**src/rtl/adiabatic_clock_sequencer.sv**
```systemverilog
// Four-stage adiabatic power-clock sequencer: stages enter EVAL one phase apart,
// each phase lasting ramp_len+1 cycles, and drain stage by stage after a stop.
//
// state | meaning
// IDLE  | no stage active, waiting for start
// RUN   | stages rotating, new stages still being enabled
// DRAIN | stop accepted, stages retire as they leave RECOVER
module adiabatic_clock_sequencer (
    input  logic        clk,
    input  logic        rst_n,
    input  logic        start,
    input  logic        stop,
    input  logic [3:0]  ramp_len,
    output logic [7:0]  stage_phase,
    output logic [15:0] stage_level,
    output logic        running,
    output logic        cycle_done
);

    typedef enum logic [1:0] {IDLE, RUN, DRAIN} state_t;

    localparam logic [1:0] PH_WAIT    = 2'd0;
    localparam logic [1:0] PH_EVAL    = 2'd1;
    localparam logic [1:0] PH_HOLD    = 2'd2;
    localparam logic [1:0] PH_RECOVER = 2'd3;

    state_t     state_q, state_d;
    logic [3:0] s_q, s_d;
    logic [1:0] mp_q, mp_d;
    logic [3:0] act_q, act_d;
    logic       stop_pend_q, stop_pend_d;
    logic [3:0] rl_q, rl_d;
    logic       cdone_q, cdone_d;

    logic       boundary;
    logic [3:0] leave;
    logic [3:0] act_nx;

    always_ff @(posedge clk or negedge rst_n) begin
        if (!rst_n) begin
            state_q     <= IDLE;
            s_q         <= 4'd0;
            mp_q        <= PH_WAIT;
            act_q       <= 4'd0;
            stop_pend_q <= 1'b0;
            rl_q        <= 4'd0;
            cdone_q     <= 1'b0;
        end else begin
            state_q     <= state_d;
            s_q         <= s_d;
            mp_q        <= mp_d;
            act_q       <= act_d;
            stop_pend_q <= stop_pend_d;
            rl_q        <= rl_d;
            cdone_q     <= cdone_d;
        end
    end

    always_comb begin
        state_d     = state_q;
        s_d         = s_q;
        mp_d        = mp_q;
        act_d       = act_q;
        stop_pend_d = stop_pend_q;
        rl_d        = rl_q;
        cdone_d     = 1'b0;
        act_nx      = act_q;
        boundary    = (s_q == rl_q);
        leave       = 4'd0;
        for (int k = 0; k < 4; k++) begin
            if (act_q[k] && ((mp_q - 2'(k)) == PH_RECOVER)) leave[k] = 1'b1;
        end

        case (state_q)
            IDLE: begin
                if (start) begin
                    state_d     = RUN;
                    rl_d        = ramp_len;
                    s_d         = 4'd0;
                    mp_d        = PH_EVAL;
                    act_d       = 4'b0001;
                    stop_pend_d = 1'b0;
                end
            end
            RUN: begin
                if (stop) stop_pend_d = 1'b1;
                if (boundary) begin
                    s_d     = 4'd0;
                    mp_d    = mp_q + 2'd1;
                    cdone_d = leave[3];
                    if (stop_pend_q && leave[0]) begin
                        // no stage may start on the edge that enters DRAIN
                        act_d   = act_q & 4'b1110;
                        state_d = DRAIN;
                    end else begin
                        act_d = act_q | {act_q[2:0], 1'b0};
                    end
                end else begin
                    s_d = s_q + 4'd1;
                end
            end
            DRAIN: begin
                if (boundary) begin
                    s_d     = 4'd0;
                    mp_d    = mp_q + 2'd1;
                    cdone_d = leave[3];
                    act_nx  = act_q & ~leave;
                    act_d   = act_nx;
                    if (act_nx == 4'd0) begin
                        state_d     = IDLE;
                        stop_pend_d = 1'b0;
                        mp_d        = PH_WAIT;
                    end
                end else begin
                    s_d = s_q + 4'd1;
                end
            end
            default: state_d = IDLE;
        endcase
    end

    always_comb begin
        stage_phase = 8'd0;
        stage_level = 16'd0;
        for (int k = 0; k < 4; k++) begin
            if (act_q[k]) begin
                stage_phase[2*k +: 2] = mp_q - 2'(k);
                case (mp_q - 2'(k))
                    PH_EVAL:    stage_level[4*k +: 4] = s_q;
                    PH_HOLD:    stage_level[4*k +: 4] = rl_q;
                    PH_RECOVER: stage_level[4*k +: 4] = rl_q - s_q;
                    default:    stage_level[4*k +: 4] = 4'd0;
                endcase
            end
        end
    end

    assign running    = (state_q != IDLE);
    assign cycle_done = cdone_q;

endmodule

```
**config.mk**
```make
export PLATFORM = asap7
export DESIGN_NAME = adiabatic_clock_sequencer
export DESIGN_NICKNAME = d
export VERILOG_FILES = /design/src/rtl/adiabatic_clock_sequencer.sv
export SDC_FILE = /design/constraint.sdc
export NUM_CORES = 1
export LEC_CHECK = 0
export BUFFER_PORTS_ARGS = -buffer_cell BUFx2_ASAP7_75t_R
export CORE_ASPECT_RATIO = 0.6
export CORE_MARGIN = 1
export CORE_UTILIZATION = 34
export CORNER = BC
export CTS_CLUSTER_SIZE = 20
export DETAILED_ROUTE_END_ITERATION = 8
export GPL_TIMING_DRIVEN = 0
export SLEW_MARGIN = 20
export SYNTH_ARGS = -nofsm -noshare
export SYNTH_HDL_FRONTEND = slang
export SYNTH_SLANG_ARGS = --single-unit
```
**constraint.sdc**
```tcl
# times in ps, capacitances in fF
create_clock -name clk -period 270 [get_ports clk]
set_clock_uncertainty 15 [all_clocks]
set_input_delay 0 -clock clk [delete_from_list [all_inputs] [get_ports clk]]
set_output_delay 0 -clock clk [all_outputs]
set_load 2 [all_outputs]
```
==> results.yml, run 1 <==
sta:
  setup_violations: 1
  tightest_slew_ps: 71.0
  slew-limit-headroom: 0.778
  min_period_ps: 270
  finalHoldViolations: 0
  drv_slew: 0
  setup_ws_ps: -0.436
  rsz0062_at_grt: "true"
  clock.fmax_ghz: 3.70
  min_period_over_period: 1.00
setup_path:
  reg2reg_slack_ps: 48
  crit_type: "reg2out"
  crit_fanout: 3
  path_cells: "BUFx6f, INVx4, NAND2x2, FAx1, XNOR2x2, AND2x2, XNOR2x2, AO22x1, AND2x2, BUFx3"
  path_buf_inv: 3
  cp-endpoint: "stage_level[6]"
  worstPathRequired_ps: 255
  slowest_stage: "DFFASRHQNx1"
  r2r_cells: 8
  worstSetupStartpoint: "s_q[0]$_DFFE_PN0P_"
  critPathTopFamily: "XOR/XNOR gates"
  r2r_start: "s_q[1]$_DFFE_PN0P_"
  worst-path-stages: 10
  slowest_delay_ps: 47
  critPathLaunchType: "register"
  end_kind: "primary output"
  arrival_ps: 255
  r2r_end: "state_q[0]$_DFFE_PN0P_"
detailed_routing:
  antenna_left: 0
  dr_wl_m4_um: 76
  wl_per_cell_um: 1.96
  vias: 2432
  drt_iter0_drc: 50
  wl_m3_um: 288
  vias_per_cell: 6.70
  dr.pass1.iters: 3
  drt-total-wl_um: 712
  drc: 0
  m2_length_um: 335
final_layout:
  area_growth_pct: 28.9
  n_antenna_cell: 0
  nNetsFinal: 323
  drive_gt1_frac: 0.466
  fin_cells: 363
  final_area_sq_um: 34.8
floorplan:
  start_util: 0.350
  coreArea_sq_um: 77.3
  die-area_sq_um: 120
  die_y_um: 8.91
  die_w_um: 13.5
  rows: 25
  io_pins: 34
synth:
  yosys.area_share.simple: 0.312
  synthAdderAreaFrac: 0.00755
  yosys.area.top_type: "DFFASRHQNx1"
  ys_ff_latch: 18
  synth_xor_xnor_area_share: 0.0728
  synthDistinctLibCells: 34
  yosysSeqAreaShare: 0.252
  synth-compound-area-share: 0.253
  synth.area.top_cells: "DFFASRHQNx1 25%, AND2x2 6.5%, AO21x1 6.5%"
  synth_flop_cell: "DFFASRHQNx1"
  syn_area_sq_um: 27.0
  synthTopCellsByCount: "20 x AND2x2, 20 x AO21x1, 19 x INVx1"
  syn_area_per_cell_sq_um: 0.120
  syn-instance-count: 226
  synth.top_cell.area_share: 0.252
  async_flop_share: 1.00
  synth_comb_area_leader: "simple AND/OR/NAND/NOR gates"
  ys_warn_count: 1
global_routing:
  grt_max_degree: 19
  grt_usage: 0.0736
  grt_pass1_vias: 2155
  grt_pass1_wl_um: 1100
  grt_overflow: 0
power_and_ir_drop:
  ir_worst_vdd_v: 0.00634
  power_mw: 1.41
  cellLeakagePower_nw: 21.4
  p_per_area_nw_per_um2: 40400
place:
  dp_hpwl_um: 535
  place_area_sq_um: 31.6
  place_congestion: 0.556
  io_buffer_count: 33
  placed_cells: 326
worst_hold_path:
  hp-class: "in2reg"
clock_tree:
  root_buffer: "BUFx4"
  cts_sinks: 18
  htreeDepth: 1
  clk_pin_slew_ps: 17
  cts_tree: "done"
  clk_latency_ps: 39
  cts.path.max_buffers: 2
  cts_buffers: 3
run:
  cap_violations: 0
run_status:
  status: "finished, violations left"
  failed_checks: "setup timing"
-- how the worst min path moves through the flow --
stage,to,slack [ps],start,depth (start not counted)
2_1_floorplan,act_q[0]$_DFFE_PN0P_,-32,rst_n,0
3_3_place_gp,state_q[1]$_DFFE_PN0P_,-6,rst_n,1
3_5_place_dp,state_q[1]$_DFFE_PN0P_,-6,rst_n,1
4_1_cts,s_q[1]$_DFFE_PN0P_,3,start,5
5_1_grt,rl_q[3]$_DFFE_PN0P_,5,ramp_len[3],6
6_report,s_q[1]$_DFFE_PN0P_,4,start,5
-- where the power goes --
| part | total, mW | leakage, nW | internal [mW] | switching, mW |
|---|---|---|---|---|
| sequential | 0.194 | 2.10 | 0.157 | 0.0374 |
| clock | 0.0772 | 0.381 | 0.0433 | 0.0339 |
| combinational | 1.14 | 18.9 | 0.572 | 0.563 |
| total | 1.41 | 21.4 | 0.772 | 0.635 |
-- flip-flops by register name (all words and copies together), names as in the netlist --
signal and count:
mp_q 2, s_q 4, stop_pend_q 1, act_q 4, state_q 2, cycle_done 1
rl_q 4
-- per-stage QoR --
step / utilization / setup WS, ps / hold slack (ps) / setup TNS [ps]
floorplan: - / 28.8 / -31.9 / 0
global placement: 0.409 / 2.20 / -6.12 / 0
detailed placement: 0.409 / 1.77 / -5.98 / 0
CTS: 0.448 / 0.0786 / 2.54 / 0
global route: 0.451 / -8.32 / 5.07 / -13.6
finish: 0.451 / -0.436 / 3.63 / -0.436
-- worst min-delay path, stage by stage --
cell     delay [ps]
BUFx2            10
BUFx2            14
OA21x2           21
OAI21x1          11
AND3x1           13
-- placed cells by master (no fill, tap or decap) --
| cell type | netlist | routed |
|---|---|---|
| NOR2x1 | 14 | 14 |
| AO22x2 | 0 | 1 |
| NOR3x1 | 1 | 1 |
| AND3x1 | 10 | 10 |
| TIEHIx1 | 1 | 18 |
| OA211x2 | 4 | 4 |
| AOI21x1 | 8 | 8 |
| BUFx8 | 0 | 1 |
| AO21x1 | 20 | 20 |
| OR3x1 | 16 | 16 |
| XNOR2x2 | 7 | 7 |
| XOR2x2 | 2 | 2 |
| INVx4 | 1 | 2 |
| BUFx3 | 3 | 12 |
| OR2x2 | 4 | 4 |
| AO32x1 | 5 | 5 |
| INVx1 | 19 | 18 |
| DFFASRHQNx1 | 18 | 18 |
| OAI21x1 | 7 | 7 |
| XNOR2x1 | 3 | 3 |
| OA31x2 | 2 | 2 |
| AND4x1 | 5 | 5 |
| BUFx6f | 4 | 5 |
| BUFx4 | 0 | 3 |
| OA22x2 | 1 | 1 |
| AO21x2 | 1 | 1 |
| FAx1 | 1 | 1 |
| BUFx2 | 13 | 69 |
| NAND2x1 | 13 | 12 |
| NAND2x2 | 2 | 3 |
| OAI22x1 | 2 | 2 |
| OA21x2 | 9 | 9 |
| AO22x1 | 3 | 2 |
| AND5x1 | 1 | 1 |
| AND2x2 | 20 | 20 |
| OR5x1 | 1 | 1 |
| OR4x1 | 5 | 5 |
-- kinds of logic (layout without fill, tap and decap cells) --
| family | count (synthesis) | in the layout |
|---|---|---|
| fa+ha+maj | 1 | 1 |
| flops | 18 | 18 |
| other cells | 1 | 18 |
| xor+xnor | 12 | 12 |
| simple gates | 92 | 92 |
| buf+inv | 40 | 110 |
| compound gates | 62 | 62 |
-- layer usage --
layer / share of wire / up-vias / GRT usage
M7: 0 / - / 0
M6: 0 / 0 / 0
M5: 0.017 / 0 / 0.00977
M4: 0.11 / 14 / 0.0250
M3: 0.40 / 156 / 0.119
M2: 0.47 / 1341 / 0.205
M1: - / 921 / -
-- repair_timing --
action	CTS	global route
setup buffers	5	2
endpoints found under the setup margin	8	2
pin swaps	3	3
resized for setup	7	2
endpoints found under the hold margin	29	0
hold buffers	26	0
-- layout make-up --
type                    count  area, sq um
fillers                   443         42.4
multi-input cells         167         17.5
flip-flops and latches     18         6.82
repair buffers             66         4.94
plain buffers              20         1.87
well taps                  50         1.46
inverters                  20        0.962
tie cells                  18        0.787
clock buffers               4        0.481
Note: power is estimated with default switching activity, not from simulation.
==> run 2, diff against run 1 <==
--- a/config.mk
+++ b/config.mk
@@ -13,6 +13,7 @@
 export CTS_CLUSTER_SIZE = 20
 export DETAILED_ROUTE_END_ITERATION = 8
 export GPL_TIMING_DRIVEN = 0
+export REMOVE_ABC_BUFFERS = 1
 export SLEW_MARGIN = 20
 export SYNTH_ARGS = -nofsm -noshare
 export SYNTH_HDL_FRONTEND = slang
==> results.yml, run 2 (synthesis gave the netlist of run 1 again) <==
run_status:
  status: "completed"
detailed_routing:
  vias: 2345
  drt-total-wl_um: 664
  vias_per_cell: 6.72
  dr_wl_m4_um: 63
  wl_per_cell_um: 1.90
  m2_length_um: 290
  dr.pass1.iters: 4
  drc: 0
  drt_iter0_drc: 22
  wl_m3_um: 297
  antenna_left: 0
floorplan:
  start_util: 0.350
  die-area_sq_um: 120
  coreArea_sq_um: 77.3
  rows: 25
  die_y_um: 8.91
  die_w_um: 13.5
  io_pins: 34
place:
  dp_worst_setup_slack_ps: -30.7
  place_congestion: 0.529
  dp_hpwl_um: 455
  io_buffer_count: 33
sta:
  hold_slack_ps: 3.95
  setup_violations: 0
  min_period_over_period: 0.997
  setup_ws_ps: 0.901
  clock.fmax_ghz: 3.72
  finalHoldViolations: 0
  fin_tns_setup_ps: 0
  min_period_ps: 269
  rsz0062_at_grt: "true"
  tightest_slew_ps: 111
  drv_slew: 0
  slew-limit-headroom: 0.655
clock_tree:
  clk_latency_ps: 39
  root_buffer: "BUFx4"
  cts_tree: "done"
  cts.path.max_buffers: 2
  htreeDepth: 1
  cts_buffers: 3
  cts_sinks: 18
  clk_pin_slew_ps: 17
global_routing:
  grt_overflow: 0
  grt_pass1_vias: 2119
  grt_pass1_wl_um: 1060
  grt_max_degree: 19
  grt_usage: 0.0697
setup_path:
  worstSetupStartpoint: "s_q[0]$_DFFE_PN0P_"
  r2r_start: "s_q[2]$_DFFE_PN0P_"
  critPathTopFamily: "XOR/XNOR gates"
  slowest_stage: "DFFASRHQNx1"
  path_cells: "INVx2, NAND2x2, FAx1, XNOR2x2, AND2x4, XNOR2x2, AO22x1, AND2x2, BUFx3"
  end_kind: "primary output"
  worstPathRequired_ps: 255
  critPathLaunchType: "register"
  arrival_ps: 254
  reg2reg_slack_ps: 18
  r2r_cells: 6
  cp-endpoint: "stage_level[6]"
  r2r_end: "state_q[0]$_DFFE_PN0P_"
  crit_fanout: 4
  crit_type: "reg2out"
  crit_top_cell: "XNOR2x2"
  worst-path-stages: 9
  path_buf_inv: 2
  slowest_delay_ps: 48
run:
  cap_violations: 0
worst_hold_path:
  hp-class: "in2reg"
power_and_ir_drop:
  p_per_area_nw_per_um2: 40800
  cellLeakagePower_nw: 20.3
  ir_worst_vdd_v: 0.00625
final_layout:
  n_antenna_cell: 0
  area_growth_pct: 24.5
  num-fill-cells: 418
  layout_commonest_cell: "BUFx2"
  nNetsFinal: 309
  drive_gt1_frac: 0.445
  final_cell_mix: "58 x BUFx2, 20 x AO21x1, 19 x AND2x2, 18 x DFFASRHQNx1, 18 x TIEHIx1"
  top_regs: "act_q: 4 flops, rl_q: 4 flops, s_q: 4 flops"
[run 2: cell count changes in the layout (fill, tap and decap cells not counted)]
cell,change
AND2x2,-1
INVx2,+2
BUFx2,-11
AND2x4,+1
BUFx6f,-3
INVx4,-1
INVx1,-1
[run 2: worst min path at each step]
| stage | cells past startpoint | to | from | slack (ps) |
|---|---|---|---|---|
| after floorplan | 0 | act_q[0]$_DFFE_PN0P_ | rst_n | -32 |
| after global placement | 1 | act_q[2]$_DFFE_PN0P_ | rst_n | -7 |
| after detailed placement | 1 | act_q[3]$_DFFE_PN0P_ | rst_n | -7 |
| after CTS | 6 | stop_pend_q$_DFFE_PN0P_ | stop | 4 |
| after global routing | 6 | stop_pend_q$_DFFE_PN0P_ | stop | 5 |
| final | 6 | stop_pend_q$_DFFE_PN0P_ | stop | 4 |
[run 2: per-layer routing]
layer | vias to the layer above | track usage | share of wire
M7 | - | 0 | 0
M3 | 141 | 0.125 | 0.45
M6 | 0 | 0 | 0
M5 | 0 | 0.0101 | 0.020
M2 | 1285 | 0.182 | 0.44
M4 | 23 | 0.0213 | 0.095
M1 | 896 | - | -
[run 2: tightest hold or removal path, stage by stage]
cell	delay, ps
BUFx2	10
BUFx2	12
BUFx2	12
AO21x1	13
AO21x1	13
OA21x2	11
[run 2: area by class of cell]
| cell class | count | area (sq um) | area share |
|---|---|---|---|
| Tap cell | 50 | 1.46 | 0.0433 |
| Clock buffer | 4 | 0.481 | 0.0143 |
| Multi-Input combinational cell | 167 | 17.6 | 0.523 |
| Sequential cell | 18 | 6.82 | 0.203 |
| Timing Repair Buffer | 72 | 5.57 | 0.166 |
| Inverter | 20 | 0.948 | 0.0282 |
| Tie cell | 18 | 0.787 | 0.0234 |
[run 2: power by group]
part / internal [mW] / switching (mW)
Combinational: 0.550 / 0.491
Clock: 0.0432 / 0.0326
Sequential: 0.157 / 0.0994
Total: 0.750 / 0.623
[run 2: timing repair]
item,CTS,global route
endpoints found under the setup margin,24,6
resized for setup,3,4
hold buffers,27,0
gates cloned,0,0
pin swaps,3,1
endpoints found under the hold margin,28,0
setup buffers,9,3
[run 2: per-stage QoR]
step | instance area, sq um | utilization | total power, mW | instances
2_1_floorplan | 26.0 | - | 1.00 | 223
5_1_grt | 33.7 | 0.435 | 1.42 | 349
4_1_cts | 33.3 | 0.431 | 1.33 | 346
3_3_place_gp | 29.8 | 0.386 | 1.18 | 306
6_report | 33.7 | 0.435 | 1.37 | 349
3_5_place_dp | 29.8 | 0.386 | 1.18 | 306
==> run 3, diff against run 2 <==
--- a/config.mk
+++ b/config.mk
@@ -5,6 +5,7 @@
 export SDC_FILE = /design/constraint.sdc
 export NUM_CORES = 1
 export LEC_CHECK = 0
+export ABC_AREA = 1
 export BUFFER_PORTS_ARGS = -buffer_cell BUFx2_ASAP7_75t_R
 export CORE_ASPECT_RATIO = 0.6
 export CORE_MARGIN = 1
==> results.yml, run 3 <==
synth:
  synth.top_cell.area_share: 0.248
  synth_comb_area_leader: "simple AND/OR/NAND/NOR gates"
  yosys.area.top_type: "DFFASRHQNx1"
  ys_ff_latch: 18
  ys_warn_count: 1
  synthTopCellsByCount: "31 x NAND2x1, 29 x NOR2x1, 22 x INVx1"
  synth-compound-area-share: 0.295
  syn_area_per_cell_sq_um: 0.121
  yosysSeqAreaShare: 0.248
  synthDistinctLibCells: 34
  yosys.area_share.simple: 0.332
  synth.area.top_cells: "DFFASRHQNx1 25%, NAND2x1 9.8%, NOR2x1 9.2%"
  synth_flop_cell: "DFFASRHQNx1"
  synth_most_common_cell: "NAND2x1"
  synth_xor_xnor_area_share: 0.0122
  syn_area_sq_um: 27.6
  async_flop_share: 1.00
  synthAdderAreaFrac: 0.00741
  syn-instance-count: 228
worst_hold_path:
  hp-class: "in2reg"
clock_tree:
  cts_resized: 0
  cts.path.max_buffers: 2
  clk_pin_slew_ps: 17
  cts_buffers: 3
  cts_tree: "done"
  root_buffer: "BUFx4"
  htreeDepth: 1
  clk_latency_ps: 39
  cts_sinks: 18
sta:
  min_period_over_period: 0.929
  min_period_ps: 251
  drv_slew: 0
  slew-limit-headroom: 0.723
  tightest_slew_ps: 88.7
  clock.fmax_ghz: 3.99
  setup_violations: 0
  finalHoldViolations: 0
  fin_tns_setup_ps: 0
  rsz0062_at_grt: "false"
power_and_ir_drop:
  ir_worst_vdd_v: 0.00686
  cellLeakagePower_nw: 18.7
  p_per_area_nw_per_um2: 35500
  power_mw: 1.20
setup_path:
  crit_fanout: 7
  end_kind: "primary output"
  slowest_delay_ps: 64
  path_buf_inv: 2
  slowest_stage: "DFFASRHQNx1"
  crit_type: "reg2out"
  critPathTopFamily: "flip-flops"
  path_cells: "INVx2, NAND2x1, NAND2x1, AOI211x1, OAI21x1, AOI21x1, BUFx2"
  arrival_ps: 236
  crit_top_cell: "NAND2x1"
  critPathLaunchType: "register"
  worstPathRequired_ps: 255
place:
  dp_hpwl_um: 462
  place_congestion: 0.511
  io_buffer_count: 33
floorplan:
  die_y_um: 8.97
  coreArea_sq_um: 78.0
  die-area_sq_um: 122
  start_util: 0.353
  rows: 25
  die_w_um: 13.6
  io_pins: 34
global_routing:
  grt_pass1_wl_um: 971
  grt_usage: 0.0634
  grt_max_degree: 19
  grt_pass1_vias: 1989
  grt_overflow: 0
final_layout:
  layout_commonest_cell: "BUFx2"
  num-fill-cells: 434
  nNetsFinal: 313
  final_cell_mix: "58 x BUFx2, 31 x NAND2x1, 29 x NOR2x1, 22 x INVx1"
  top_regs: "act_q: 4 flops, rl_q: 4 flops, s_q: 4 flops"
  area_growth_pct: 23.0
  n_antenna_cell: 0
  drive_gt1_frac: 0.373
detailed_routing:
  vias: 2178
  vias_per_cell: 6.17
  drt-total-wl_um: 595
  wl_per_cell_um: 1.69
  drc: 0
  drt_iter0_drc: 43
  dr.pass1.iters: 2
  antenna_left: 0
run:
  cap_violations: 0
run_status:
  status: "completed"
## run 3: cell types whose count changed after synthesis, moves of 7 or more
cell / delta
NOR2x1: +15
XNOR2x2: -7
AND2x2: -11
OR3x1: -16
NAND2x1: +18
AOI21x1: +10
BUFx2: -9
INVx2: +7
AND3x1: -7
AOI22x1: +11
## run 3: cells by family (layout without fill, tap and decap cells)
kind of cell	after synthesis	count (layout)
fa+ha+maj	1	1
xor+xnor	2	2
simple gates	93	93
flops	18	18
other cells	1	18
compound gates	70	70
buf+inv	43	101
## run 3: layer usage
layer / track usage / vias up / routed length, um
M1: - / 868 / -
M2: 0.179 / 1199 / 298
M3: 0.106 / 99 / 242
M4: 0.0180 / 12 / 48
M5: 0.00537 / 0 / 6
M6: 0 / 0 / 0
M7: 0 / - / 0
## run 3: through the flow
stage	instance area, sq um	util	hold WS (ps)	instances	setup WS, ps
after floorplan	27.2	-	-31.9	235	24.2
after global placement	31.1	0.398	-7.27	318	4.04
after detailed placement	31.1	0.398	-7.25	318	4.66
after CTS	33.6	0.431	0.320	350	5.65
after global routing	33.9	0.434	4.22	353	11.1
final	33.9	0.434	0.533	353	19.1
## run 3: repair_timing
item,in CTS,in global routing
hold buffers,25,0
setup endpoints to repair,7,1
endpoints found under the hold margin,25,0
setup buffers,3,3
## run 3: cell type report
cell class                      count  area, sq um  area share
Clock buffer                        4        0.481      0.0142
Inverter                           33         1.75      0.0516
Multi-Input combinational cell    166         17.8       0.526
Sequential cell                    18         6.82       0.201
Tap cell                           50         1.46      0.0430
Tie cell                           18        0.787      0.0232
Timing Repair Buffer               64         4.75       0.140
## run 3: worst register-to-register path: stages, from the launching register on
cell	delay, ps
DFFASRHQNx1	66
AND3x1	57
NOR2x2	30
INVx1	24
NAND2x2	16
AND2x4	22
NOR2x2	7
## run 3: path summary, 6_finish.rpt
path                                          from                      end  slack, ps  cells after the start
setup / recovery                s_q[1]$_DFFE_PN0P_          stage_level[11]         19                      7
hold / removal                               start   state_q[1]$_DFFE_PN0P_        0.5                      8
setup reg to reg            state_q[0]$_DFFE_PN0P_      mp_q[0]$_DFFE_PN0P_         20                      6
hold reg to reg            stop_pend_q$_DFFE_PN0P_  stop_pend_q$_DFFE_PN0P_         36                      2
max in group asynchronous                    rst_n       s_q[1]$_DFFE_PN0P_        213                      6
min in group asynchronous                    rst_n     act_q[1]$_DFFE_PN0P_          8                      6
## run 3: report_power, final
group / switching [mW] / total (mW) / internal (mW)
Clock: 0.0336 / 0.0769 / 0.0433
Sequential: 0.0930 / 0.243 / 0.150
Combinational: 0.546 / 0.884 / 0.338
Total: 0.673 / 1.20 / 0.531
